==> config.mk <==
export PLATFORM = ihp-sg13g2
export DESIGN_NAME = any1_agen_pipe
export DESIGN_NICKNAME = d
export VERILOG_FILES = /design/src/rtl/any1_agen_pipe.sv
export SDC_FILE = /design/constraint.sdc
export NUM_CORES = 1
export LEC_CHECK = 0
export BUFFER_PORTS_ARGS = -buffer_cell sg13g2_buf_2
export CORE_AREA = 22 22 304 307
export DETAILED_ROUTE_END_ITERATION = 8
export DIE_AREA = 0 0 326 329
export PLACE_DENSITY = 0.87
export SYNTH_ARGS = -nofsm -noshare
export SYNTH_HDL_FRONTEND = slang
export SYNTH_SLANG_ARGS = --single-unit
==> constraint.sdc <==
create_clock -name clk -period 3.8 [get_ports clk]
set_clock_uncertainty 0.1 [all_clocks]
set_input_delay 0.38 -clock clk [delete_from_list [all_inputs] [get_ports clk]]
set_output_delay 0.38 -clock clk [all_outputs]
set_load 0.02 [all_outputs]
==> src/rtl/any1_agen_pipe.sv <==
// ANY-1 memory-stage effective-address generator: two register stages with
// valid/ready on both sides, producing an address, post-update value and fault flags.
module any1_agen_pipe #(
  parameter int AWID      = 32,
  parameter int ALIGN_CHK = 1,
  parameter int BOUND_CHK = 1
) (
  input  logic            clk,
  input  logic            rst,
  input  logic            i_valid,
  output logic            i_ready,
  input  logic [63:0]     ir,
  input  logic [63:0]     ia,
  input  logic [63:0]     ib,
  input  logic [1:0]      size,
  input  logic [AWID-1:0] lim_lo,
  input  logic [AWID-1:0] lim_hi,
  output logic            o_valid,
  input  logic            o_ready,
  output logic [AWID-1:0] ea,
  output logic [63:0]     wb,
  output logic            wb_en,
  output logic            flt_align,
  output logic            flt_bound,
  output logic            flt_canon,
  output logic            flt_mode
);

  // Handshake: a transfer happens on a rising edge where valid & ready are both 1.
  // A stage loads when empty or when its content moves on in the same cycle.
  logic s1_v, s2_v, s2_adv, s1_load;

  assign s2_adv  = !s2_v || o_ready;
  assign i_ready = !s1_v || s2_adv;
  assign s1_load = i_valid && i_ready;
  assign o_valid = s2_v;

  // Request decode and full 64-bit wrapping address arithmetic.
  logic [63:0] disp, idx, sum_c, wb_c;
  logic        unused_ir;

  assign disp      = {{42{ir[63]}}, ir[63:50], ir[39:32]};
  assign idx       = (ir[45:44] == 2'b01) ? (ib << ir[43:41]) : 64'd0;
  assign sum_c     = ia + idx + disp;
  assign wb_c      = ia + disp;
  assign unused_ir = ^{ir[49:46], ir[40], ir[31:0]};

  logic [63:0]     s1_sum, s1_wb;
  logic [1:0]      s1_size, s1_mode;
  logic [AWID-1:0] s1_lo, s1_hi;

  always_ff @(posedge clk) begin
    if (rst) begin
      s1_v <= 1'b0;
    end else if (i_ready) begin
      s1_v <= i_valid;
    end
  end

  always_ff @(posedge clk) begin
    if (s1_load) begin
      s1_sum  <= sum_c;
      s1_wb   <= wb_c;
      s1_size <= size;
      s1_mode <= ir[45:44];
      s1_lo   <= lim_lo;
      s1_hi   <= lim_hi;
    end
  end

  // Fault checks on the S1 contents.
  logic [AWID-1:0] ea_c;
  logic [3:0]      nbytes, amask;
  logic [AWID:0]   last_c;
  logic            align_c, bound_c, canon_c;

  assign ea_c   = s1_sum[AWID-1:0];
  assign nbytes = 4'd1 << s1_size;
  assign amask  = nbytes - 4'd1;
  // Last byte address at AWID+1 bits so an access straddling 2^AWID is caught.
  assign last_c = {1'b0, ea_c} + {{(AWID-3){1'b0}}, amask};

  assign align_c = (ALIGN_CHK != 0) && ((ea_c[3:0] & amask) != 4'd0);
  assign bound_c = (BOUND_CHK != 0) &&
                   ((ea_c < s1_lo) || (last_c > {1'b0, s1_hi}));

  generate
    if (AWID < 64) begin : g_canon
      assign canon_c = (s1_sum[63:AWID] != {(64-AWID){s1_sum[AWID-1]}});
    end else begin : g_nocanon
      assign canon_c = 1'b0;
    end
  endgenerate

  always_ff @(posedge clk) begin
    if (rst) begin
      s2_v      <= 1'b0;
      ea        <= '0;
      wb        <= 64'd0;
      wb_en     <= 1'b0;
      flt_align <= 1'b0;
      flt_bound <= 1'b0;
      flt_canon <= 1'b0;
      flt_mode  <= 1'b0;
    end else if (s2_adv) begin
      s2_v <= s1_v;
      if (s1_v) begin
        ea        <= ea_c;
        wb        <= s1_wb;
        wb_en     <= (s1_mode == 2'b10);
        flt_align <= align_c;
        flt_bound <= bound_c;
        flt_canon <= canon_c;
        flt_mode  <= (s1_mode == 2'b11);
      end
    end
  end

endmodule

==> impl_metrics.sql, run 1 <==
INSERT INTO impl_metrics (metric_group, metric, value, unit) VALUES
('synth', 'synth.area.top_cells', 'sg13g2_dfrbpq_1 (31%), sg13g2_nand2_1 (8.1%), sg13g2_o21ai_1 (7.0%)', ''),
('synth', 'yosysTopAreaCell', 'sg13g2_dfrbpq_1', ''),
('floorplanning', 'die_y', '329', 'um'),
('clock_network', 'ctsHoldBuffers', '0', ''),
('synth', 'synth_comb_area_leader', 'simple AND/OR/NAND/NOR gates', ''),
('critical_path', 'timing.critical_path.cells', 'buf_2, buf_2, mux4_1, a22oi_1, xnor2_1, buf_1, a221oi_1, a221oi_1, a21o_1, or4_1, a21o_1, a21oi_2, o21ai_1, a21oi_2, o21ai_1, o21ai_1, nand4_1, a21oi_1, o21ai_1, a22oi_1, a221oi_1, xnor2_1, o21ai_1', ''),
('layout', 'finalCoreUtilization', '0.686', ''),
('grt', 'antenna_found_initial', '0', ''),
('grt', 'globalRoutemetal2Util', '0.301', ''),
('clock_network', 'tritoncts', 'done', ''),
('synth', 'synth_top_flop_cell', 'sg13g2_dfrbpq_1', ''),
('timing', 'layout_min_cycle_time', '3660', 'ps'),
('layout', 'final_layout_size_suffix_gt1_frac', '0.106', ''),
('clock_network', 'clk_latency', '270', 'ps'),
('floorplanning', 'die_area', '107000', 'um^2'),
('critical_path', 'critical_path.startpoint_type', 'input port', ''),
('critical_path', 'worst-endpoint-arrival', '3690', 'ps'),
('synth', 'post_synth_most_frequent_cells', 'sg13g2_nand2_1 (535), sg13g2_o21ai_1 (368), sg13g2_buf_1 (323)', ''),
('synth', 'post_synthesis_share_of_cell_area_spent_on_xor_and_xnor_gates', '0.0920', ''),
('timing', 'max_slew_margin', '0.865', ''),
('critical_path', 'critPathKind', 'in2reg', ''),
('floorplanning', 'fp.dieW', '326', 'um'),
('placed_design', 'dp_slack', '-87.3', 'ps'),
('floorplanning', 'tap_cells', '0', ''),
('detailed_routing', 'route.metal4.wl', '4.45', 'mm'),
('critical_path', 'timing.critical_path.slowest_cell_delay', '270', 'ps'),
('layout', 'antenna_cells', '0', ''),
('clock_network', 'cts_inserted_buffers', '47', ''),
('placed_design', 'numPortBuffers', '327', ''),
('synth', 'synthesis.instances', '3604', ''),
('layout', 'finish.net_count', '4525', ''),
('synth', 'synthDominantCellAreaShare', '0.305', ''),
('placed_design', 'dp_hpwl', '93.3', 'mm'),
('grt', 'groute.layer.metal3.usage', '0.230', ''),
('grt', 'first_global_vias', '25100', ''),
('synth', 'synth.ff_latch_count', '299', ''),
('synth', 'synth_compound_area_frac', '0.182', ''),
('grt', 'grt_util_all_layers', '0.132', ''),
('floorplanning', 'core-area', '79900', 'um^2'),
('timing', 'hold_violations', '0', ''),
('clock_network', 'max_root_sink_buffers', '3', ''),
('clock_network', 'cts.root.buffer_cell', 'sg13g2_buf_16', ''),
('status', 'run_status', 'complete, no violations', ''),
('grt', 'global_route.usage.metal4', '0.00157', ''),
('layout', 'ff_latch_area', '14600', 'um^2'),
('synth', 'yosys_warnings', '1', ''),
('timing', 'fin_ws', '145', 'ps'),
('synth', 'synth-simple-area-share', '0.251', ''),
('detailed_routing', 'drt_wl_total', '112', 'mm'),
('detailed_routing', 'detailroute.via_count', '26000', ''),
('pwr', 'highest_ir_drop_seen_on_vdd', '0.00565', 'V'),
('detailed_routing', 'postRouteAntennaNets', '0', ''),
('detailed_routing', 'pre_repair_dr_iteration_count', '5', ''),
('grt', 'grt_max_degree', '9', ''),
('grt', 'grt_pass1_wl', '168', 'mm'),
('clock_network', 'clkSlewWorstSetupHoldPaths', '20', 'ps'),
('grt', 'global_route.peak_usage_layer', 'Metal2', ''),
('synth', 'distinct_cells_synth', '42', ''),
('timing', 'max_freq', '0.274', 'GHz'),
('clock_network', 'clock-sinks', '299', ''),
('critical_path', 'path_max_fanout', '8', ''),
('floorplanning', 'initial_utilization', '0.601', ''),
('layout', 'area_taken_by_multi_input_logic_gates', '28800', 'um^2'),
('timing', 'drv_slew', '0', ''),
('layout', 'num-fill-cells', '3995', ''),
('pwr', 'leakage', '1880', 'nW'),
('detailed_routing', 'metal3_routed_wirelength', '54.8', 'mm'),
('placed_design', 'placer_s_final_routability_congestion_estimate', '0.592', ''),
('job', 'timing.max_cap.violations', '0', ''),
('critical_path', 'worst_ep_required_time', '3840', 'ps'),
('synth', 'syn_avg_cell_area', '13.3', 'um^2');
## power by group
group / internal (W) / total [W] / switching [W]
Combinational: 0.00112 / 0.00272 / 0.00160
Clock: 0.00191 / 0.00286 / 0.000943
Sequential: 0.00485 / 0.00510 / 0.000254
## critical path: cells and delay by family
kind / cells / cell delay (ps)
AO/OA/AOI/OAI: 15 / 2030
buffers and inverters: 3 / 370
multiplexers: 1 / 270
XOR/XNOR: 2 / 260
AND/OR/NAND/NOR: 2 / 360
## kinds of logic after synthesis
logic type	after synthesis
compound gates	880
xor+xnor	304
buf+inv	552
flops	299
mux	152
other cells	1
simple gates	1416
## placed cells by master, fill, tap and decap left out, types with 45 or more instances in the layout
master,n
sg13g2_nand2_1,535
sg13g2_buf_1,377
sg13g2_o21ai_1,368
sg13g2_buf_2,349
sg13g2_dfrbpq_1,299
sg13g2_tiehi,299
sg13g2_a21oi_1,297
sg13g2_nor2_1,213
sg13g2_xnor2_1,196
sg13g2_inv_1,122
sg13g2_xor2_1,108
sg13g2_mux2_1,107
sg13g2_nand3_1,104
sg13g2_a21o_1,102
sg13g2_nand2b_1,95
sg13g2_and2_1,90
sg13g2_nor2b_1,83
sg13g2_nor3_1,66
sg13g2_or2_1,57
sg13g2_a22oi_1,57
sg13g2_buf_16,51
sg13g2_a221oi_1,46
sg13g2_nand4_1,45
## state kept, by name, summed over array words and instances, names as in the netlist
register   count
s1_size        2
s1_hi         32
flt_canon      1
s1_lo         32
s1_mode        2
wb_en          1
o_valid        1
wb            64
ea            32
flt_align      1
s1_sum        64
flt_bound      1
flt_mode       1
s1_wb         64
s1_v           1
## layer usage
metal | vias to the layer above | share of wire
Metal5 | - | 0.0027
Metal1 | 13400 | -
Metal3 | 835 | 0.49
Metal2 | 11700 | 0.47
Metal4 | 23 | 0.040
## metrics by stage
stage	std cells	setup TNS [ps]	area [um^2]	hold WS, ps	total power, W
floorplan	3902	0	50200	162	0.00703
global placement	4210	0	52500	170	0.00768
detailed placement	4210	-404	52500	177	0.00777
CTS	4260	0	54700	150	0.0106
global route	4264	-21.5	54800	155	0.0111
finish	4264	0	54800	180	0.0107
## what timing repair did
action,CTS,global route
setup endpoints to repair,0,8
setup buffers,0,4
gates resized for setup,0,6
## worst paths after layout
kind | end | depth (start not counted) | slack, ps | startpoint
setup / recovery | s1_sum[63] | 23 | 140 | ir[41]
hold / removal | s1_lo[10] | 3 | 180 | lim_lo[10]
setup reg to reg | flt_bound | 21 | 430 | s1_sum[1]
hold reg to reg | s1_wb[13] | 2 | 180 | s1_wb[13]
## final cells by class
cell class,count,share of cell area
Tie cell,299,0.0396
Timing Repair Buffer,739,0.113
Multi-Input combinational cell,2752,0.526
Inverter,125,0.0125
Clock buffer,50,0.0414
Sequential cell,299,0.267
No activity file was read; power rests on OpenSTA's default activity.
==> inputs of run 2 (changes only) <==
--- a/config.mk
+++ b/config.mk
@@ -8,5 +8,5 @@
 export BUFFER_PORTS_ARGS = -buffer_cell sg13g2_buf_2
-export CORE_AREA = 22 22 304 307
+export CORE_AREA = 22 22 420 225
 export DETAILED_ROUTE_END_ITERATION = 8
-export DIE_AREA = 0 0 326 329
+export DIE_AREA = 0 0 442 247
 export PLACE_DENSITY = 0.87
==> constraint.sdc (replaced) <==
create_clock -name clk -period 3.8 [get_ports clk]
set_clock_uncertainty 0.1 [all_clocks]
set_input_delay 0.19 -clock clk [delete_from_list [all_inputs] [get_ports clk]]
set_output_delay 0.19 -clock clk [all_outputs]
set_load 0.02 [all_outputs]
==> run 2 against run 1 <==
  * Cell area rose by 1.4%
  * Critical endpoint unchanged
  * Wire length increased by 13%
  * Non-clock buffer count rose by 31
  * Final cell count increased by 0.73%
  * Die area rose by 1.8%
  * Register-to-register slack worse by 120 ps
  * Flip-flop and latch count is the same
  * Sequential share of layout area down 0.37 points
  * Worst hold slack worse by 160 ps
  * Clock-buffer cell count did not move
  * Worst setup slack improved by 12 ps
==> impl_metrics.sql, run 2 (synthesis gave the netlist of run 1 again) <==
INSERT INTO impl_metrics (metric_group, metric, value, unit) VALUES
('pwr', 'fin_total_pwr', '0.0109', 'W'),
('layout', 'final_cell_mix', 'sg13g2_nand2_1 (534), sg13g2_o21ai_1 (368), sg13g2_buf_2 (355)', ''),
('status', 'run_status', 'complete, no violations', ''),
('detailed_routing', 'avgRoutedWirePerCell', '29.5', 'um'),
('critical_path', 'minimum_setup_slack_among_reg_to_reg_paths', '310', 'ps'),
('grt', 'antenna_found_initial', '0', ''),
('pwr', 'highest_ir_drop_seen_on_vdd', '0.00602', 'V'),
('layout', 'final_layout_size_suffix_gt1_frac', '0.106', ''),
('timing', 'layout_min_cycle_time', '3640', 'ps'),
('layout', 'area_taken_by_multi_input_logic_gates', '28900', 'um^2'),
('clock_network', 'cts.root.buffer_cell', 'sg13g2_buf_16', ''),
('critical_path', 'worst-endpoint-arrival', '3680', 'ps'),
('clock_network', 'clkSlewWorstSetupHoldPaths', '30', 'ps'),
('pwr', 'leakage', '1870', 'nW'),
('layout', 'final_design_area_no_fill', '55600', 'um^2'),
('timing', 'max_slew_margin', '0.810', ''),
('clock_network', 'htree_num_levels', '3', ''),
('critical_path', 'cpLargestDelayFamily', 'compound AO/OA/AOI/OAI gates', ''),
('detailed_routing', 'detail_route.drc_violations', '0', ''),
('floorplanning', 'fp.dieW', '442', 'um'),
('grt', 'global_route.overflow_total', '0', ''),
('timing', 'drv_slew', '0', ''),
('placed_design', 'numPortBuffers', '327', ''),
('placed_design', 'placer_s_final_routability_congestion_estimate', '0.580', ''),
('critical_path', 'cp_slowest_cell', 'sg13g2_mux4_1', ''),
('clock_network', 'clock-sinks', '299', ''),
('detailed_routing', 'drt_iter0_drcs', '2244', ''),
('critical_path', 'cp.depth', '25', ''),
('layout', 'finish.net_count', '4556', ''),
('grt', 'grt_max_degree', '9', ''),
('critical_path', 'critPathKind', 'in2reg', ''),
('timing', 'max_freq', '0.274', 'GHz'),
('grt', 'first_global_vias', '27000', ''),
('min_path', 'worstHoldPathCells', '2', ''),
('critical_path', 'critical_path.endpoint_type', 'flip-flop', ''),
('floorplanning', 'io-pin-count', '365', ''),
('detailed_routing', 'drt_wl_total', '127', 'mm'),
('timing', 'tightest_slew', '476', 'ps'),
('grt', 'grt_util_all_layers', '0.145', ''),
('floorplanning', 'initial_utilization', '0.602', ''),
('floorplanning', 'die_area', '109000', 'um^2'),
('timing', 'part_of_the_cycle_the_worst_path_needs', '0.959', ''),
('critical_path', 'critical_path.startpoint_type', 'input port', ''),
('critical_path', 'critical-path-top-cell-by-count', 'sg13g2_o21ai_1', ''),
('detailed_routing', 'pre_repair_dr_iteration_count', '5', ''),
('floorplanning', 'die_y', '247', 'um'),
('critical_path', 'worst_ep_required_time', '3840', 'ps'),
('timing', 'setup-violations-final', '0', ''),
('floorplanning', 'core-area', '79700', 'um^2'),
('clock_network', 'tritoncts', 'done', ''),
('pwr', 'power_density_normalized_to_cell_area', '196', 'nW/um^2'),
('critical_path', 'critical_path.n_buffers_inverters', '7', ''),
('placed_design', 'dpl_cell_area', '52200', 'um^2'),
('layout', 'reg_top3', 's1_sum: 64 flops, s1_wb: 64 flops, wb: 64 flops', ''),
('layout', 'area_delta_synth_final', '15.8', '%'),
('critical_path', 'timing.critical_path.slowest_cell_delay', '220', 'ps'),
('grt', 'grt_pass1_wl', '188', 'mm'),
('floorplanning', 'tap_cells', '0', ''),
('clock_network', 'max_root_sink_buffers', '3', ''),
('job', 'timing.max_cap.violations', '0', ''),
('min_path', 'min-delay-path-class', 'in2reg', ''),
('floorplanning', 'placement_rows', '53', ''),
('placed_design', 'dp_hpwl', '101', 'mm'),
('layout', 'antenna_cells', '0', ''),
('detailed_routing', 'postRouteAntennaNets', '0', ''),
('timing', 'pins_over_their_fanout_limit', '0', ''),
('timing', 'hold_violations', '0', ''),
('detailed_routing', 'detailroute.via_count', '27600', ''),
('layout', 'num-fill-cells', '3811', ''),
('layout', 'ff_latch_area', '14600', 'um^2'),
('clock_network', 'clk_latency', '280', 'ps'),
('critical_path', 'number_of_cells_on_the_worst_reg_to_reg_path', '21', ''),
('detailed_routing', 'vias_per_cell', '6.43', ''),
('critical_path', 'path_max_fanout', '8', ''),
('clock_network', 'cts_inserted_buffers', '47', ''),
('layout', 'final_common_cell', 'sg13g2_nand2_1', '');
run 2: cell type report:
cell class / count / share of cell area
Multi-Input combinational cell: 2752 / 0.519
Sequential cell: 299 / 0.264
Timing Repair Buffer: 770 / 0.125
Clock buffer: 50 / 0.0408
Tie cell: 299 / 0.0391
Inverter: 125 / 0.0123
run 2: worst reg2reg max path, stage delays in order (launching register included):
cell,delay (ps)
sg13g2_dfrbpq_1,230
sg13g2_buf_1,140
sg13g2_o21ai_1,70
sg13g2_o21ai_1,60
sg13g2_a22oi_1,110
sg13g2_nand3b_1,220
sg13g2_or2_1,250
sg13g2_nor4_2,230
sg13g2_nand3_1,330
sg13g2_nor2_1,310
sg13g2_nand4_1,170
sg13g2_o21ai_1,70
sg13g2_or2_1,110
sg13g2_or2_1,90
sg13g2_nand3_1,90
sg13g2_a21o_1,150
sg13g2_a221oi_1,180
sg13g2_o21ai_1,140
sg13g2_a21oi_1,100
sg13g2_o21ai_1,80
sg13g2_nor2_1,80
sg13g2_nor3_1,40
run 2: worst paths after layout:
check / end / startpoint
setup reg to reg: flt_bound / s1_size[0]
setup / recovery: s1_sum[63] / ir[42]
hold / removal: s1_lo[26] / lim_lo[26]
hold reg to reg: s1_wb[2] / s1_wb[2]
run 2: metal layers:
metal	GRT usage	wire, um
Metal4	0.0114	8790
Metal3	0.247	58500
Metal5	0.00307	1260
Metal2	0.328	58000
run 2: metrics by stage:
stage / hold WS, ps / setup WS [ps] / std cells / TNS (ps) / utilization
floorplan: 162 / 679 / 3902 / 0 / -
CTS: 3.77 / 282 / 4293 / 0 / 0.697
global route: 2.07 / -7.02 / 4295 / -7.02 / 0.697
finish: 24.5 / 157 / 4295 / 0 / 0.697
global placement: 172 / 81.9 / 4176 / 0 / 0.654
detailed placement: 177 / -6.82 / 4176 / -9.51 / 0.654
run 2: report_power, final:
group	internal [W]	switching (W)	total, W
registers	0.00485	0.000273	0.00512
clock network	0.00191	0.00102	0.00293
logic	0.00114	0.00169	0.00284
total	0.00790	0.00298	0.0109
run 2: repair_timing:
item,CTS,global route
endpoints found under the hold margin,69,0
setup endpoints to repair,0,4
setup buffers,0,2
hold buffers,67,0
resized for setup,0,6
==> inputs of run 3 (changes only) <==
Settings changed: RECOVER_POWER from default to 25.
==> run 3 against run 2 <==
  * Combinational power hardly changed
  * First-iteration DRC count is 0.89% lower
  * Clock-buffer cell count stayed put
  * Via count is 0.11% higher
  * Critical endpoint is now s1_sum[51]
  * Largest cell class unchanged
==> impl_metrics.sql, run 3 (synthesis gave the netlist of run 1 again) <==
INSERT INTO impl_metrics (metric_group, metric, value, unit) VALUES
('grt', 'grt_max_degree', '9', ''),
('pwr', 'power_density_normalized_to_cell_area', '196', 'nW/um^2'),
('detailed_routing', 'detailroute.via_count', '27600', ''),
('detailed_routing', 'pre_repair_dr_iteration_count', '7', ''),
('floorplanning', 'die_area', '109000', 'um^2'),
('job', 'timing.max_cap.violations', '0', ''),
('grt', 'global_route.overflow_total', '0', ''),
('timing', 'part_of_the_cycle_the_worst_path_needs', '0.959', ''),
('layout', 'finish.net_count', '4556', ''),
('placed_design', 'numPortBuffers', '327', ''),
('grt', 'grt_util_all_layers', '0.145', ''),
('clock_network', 'tritoncts', 'done', ''),
('grt', 'global_route.usage.metal4', '0.0114', ''),
('layout', 'final_layout_size_suffix_gt1_frac', '0.0829', ''),
('timing', 'max_freq', '0.274', 'GHz'),
('critical_path', 'path_max_fanout', '8', ''),
('placed_design', 'dp_hpwl', '101', 'mm'),
('floorplanning', 'io-pin-count', '365', ''),
('detailed_routing', 'vias_per_cell', '6.43', ''),
('min_path', 'min-delay-path-class', 'in2reg', ''),
('layout', 'final_common_cell', 'sg13g2_nand2_1', ''),
('floorplanning', 'die_y', '247', 'um'),
('timing', 'layout_min_cycle_time', '3640', 'ps'),
('detailed_routing', 'drt_wl_total', '126', 'mm'),
('floorplanning', 'tap_cells', '0', ''),
('layout', 'num-fill-cells', '3874', ''),
('timing', 'max_slew_margin', '0.807', ''),
('grt', 'grt_pass1_wl', '188', 'mm'),
('clock_network', 'cts.root.buffer_cell', 'sg13g2_buf_16', ''),
('detailed_routing', 'detail_route.drc_violations', '0', ''),
('clock_network', 'clock-sinks', '299', ''),
('clock_network', 'max_root_sink_buffers', '3', ''),
('layout', 'ff_latch_area', '14600', 'um^2'),
('placed_design', 'placer_s_final_routability_congestion_estimate', '0.580', ''),
('clock_network', 'clkSlewWorstSetupHoldPaths', '30', 'ps'),
('critical_path', 'worst-endpoint-arrival', '3690', 'ps'),
('critical_path', 'critical_path.endpoint_type', 'flip-flop', ''),
('grt', 'antenna_found_initial', '0', ''),
('grt', 'globalRoutemetal2Util', '0.328', ''),
('detailed_routing', 'postRouteAntennaNets', '0', ''),
('layout', 'area_taken_by_multi_input_logic_gates', '28900', 'um^2'),
('floorplanning', 'fp.dieW', '442', 'um'),
('timing', 'tightest_slew', '484', 'ps'),
('clock_network', 'htree_num_levels', '3', ''),
('critical_path', 'critical_path.startpoint_type', 'input port', ''),
('placed_design', 'dpl_cell_area', '52200', 'um^2'),
('layout', 'reg_top3', 's1_sum: 64 flops, s1_wb: 64 flops, wb: 64 flops', ''),
('layout', 'area_delta_synth_final', '15.4', '%'),
('pwr', 'leakage', '1860', 'nW'),
('layout', 'finalCoreUtilization', '0.695', ''),
('layout', 'final_design_area_no_fill', '55400', 'um^2'),
('layout', 'antenna_cells', '0', ''),
('clock_network', 'clk_latency', '280', 'ps'),
('timing', 'hold_violations', '0', ''),
('timing', 'setup-violations-final', '0', ''),
('timing', 'fin_worst_hold_slack', '26.5', 'ps'),
('detailed_routing', 'avgRoutedWirePerCell', '29.4', 'um'),
('grt', 'first_global_vias', '27000', ''),
('timing', 'pins_over_their_fanout_limit', '0', ''),
('status', 'run_status', 'complete, no violations', ''),
('clock_network', 'cts_inserted_buffers', '47', ''),
('timing', 'drv_slew', '0', ''),
('grt', 'groute.layer.metal3.usage', '0.247', ''),
('floorplanning', 'initial_utilization', '0.602', ''),
('pwr', 'highest_ir_drop_seen_on_vdd', '0.00602', 'V'),
('critical_path', 'worst_ep_required_time', '3840', 'ps'),
('grt', 'global_route.peak_usage_layer', 'Metal2', ''),
('layout', 'final_cell_mix', 'sg13g2_nand2_1 (534), sg13g2_buf_1 (439), sg13g2_o21ai_1 (368)', ''),
('critical_path', 'critPathKind', 'in2reg', ''),
('floorplanning', 'placement_rows', '53', ''),
('floorplanning', 'core-area', '79700', 'um^2'),
('detailed_routing', 'drt_iter0_drcs', '2224', '');
run 3: report_power, final:
| group | total, W | switching, W | internal [W] |
|---|---|---|---|
| Clock | 0.00293 | 0.00101 | 0.00191 |
| Combinational | 0.00283 | 0.00170 | 0.00113 |
| Sequential | 0.00512 | 0.000272 | 0.00485 |
run 3: worst max-delay path, cell delays in order:
cell	delay, ps
sg13g2_buf_2	120
sg13g2_buf_2	190
sg13g2_buf_8	140
sg13g2_buf_1	150
sg13g2_buf_2	170
sg13g2_buf_1	160
sg13g2_mux4_1	180
sg13g2_a21o_1	160
sg13g2_xor2_1	120
sg13g2_buf_2	150
sg13g2_nor2_1	70
sg13g2_o21ai_1	60
sg13g2_a22oi_1	270
sg13g2_nand3b_1	150
sg13g2_a22oi_1	120
sg13g2_nor2_1	80
sg13g2_nand2_1	50
sg13g2_o21ai_1	60
sg13g2_buf_4	100
sg13g2_nand3_1	40
sg13g2_nor2b_1	230
sg13g2_a21oi_1	120
sg13g2_o21ai_1	110
sg13g2_o21ai_1	120
sg13g2_xor2_1	150
sg13g2_buf_2	120
sg13g2_o21ai_1	80
run 3: what timing repair did:
| action | 4_1_cts | 5_1_grt |
|---|---|---|
| hold buffers | 67 | 0 |
| endpoints found under the setup margin | 0 | 4 |
| gates resized for setup | 0 | 6 |
| setup buffers | 0 | 2 |
| hold endpoints to repair | 69 | 0 |
run 3: stage by stage:
| stage | instances | setup slack, ps | TNS [ps] | power [W] |
|---|---|---|---|---|
| 2_1_floorplan | 3902 | 679 | 0 | 0.00703 |
| 5_1_grt | 4295 | -7.02 | -7.02 | 0.0113 |
| 3_3_place_gp | 4176 | 81.9 | 0 | 0.00772 |
| 4_1_cts | 4293 | 282 | 0 | 0.0108 |
| 6_report | 4295 | 156 | 0 | 0.0109 |
| 3_5_place_dp | 4176 | -6.82 | -9.51 | 0.00781 |
run 3: worst paths after layout:
check	from	slack, ps	to	cells after the start
min	lim_lo[26]	30	s1_lo[26]	2
max	ir[42]	160	s1_sum[51]	27
min reg2reg	s1_wb[5]	180	s1_wb[5]	2
max reg2reg	s1_size[0]	280	flt_bound	21
run 3: final cells by class:
type                            instances  share of cell area
Tie cell                              299              0.0392
Clock buffer                           50              0.0409
Sequential cell                       299               0.264
Multi-Input combinational cell       2752               0.521
Timing Repair Buffer                  770               0.122
Inverter                              125              0.0124
run 3: per-layer routing:
| metal | routed length (um) | share of wire |
|---|---|---|
| Metal2 | 58000 | 0.46 |
| Metal3 | 58400 | 0.46 |
| Metal4 | 8770 | 0.069 |
| Metal5 | 1160 | 0.0092 |
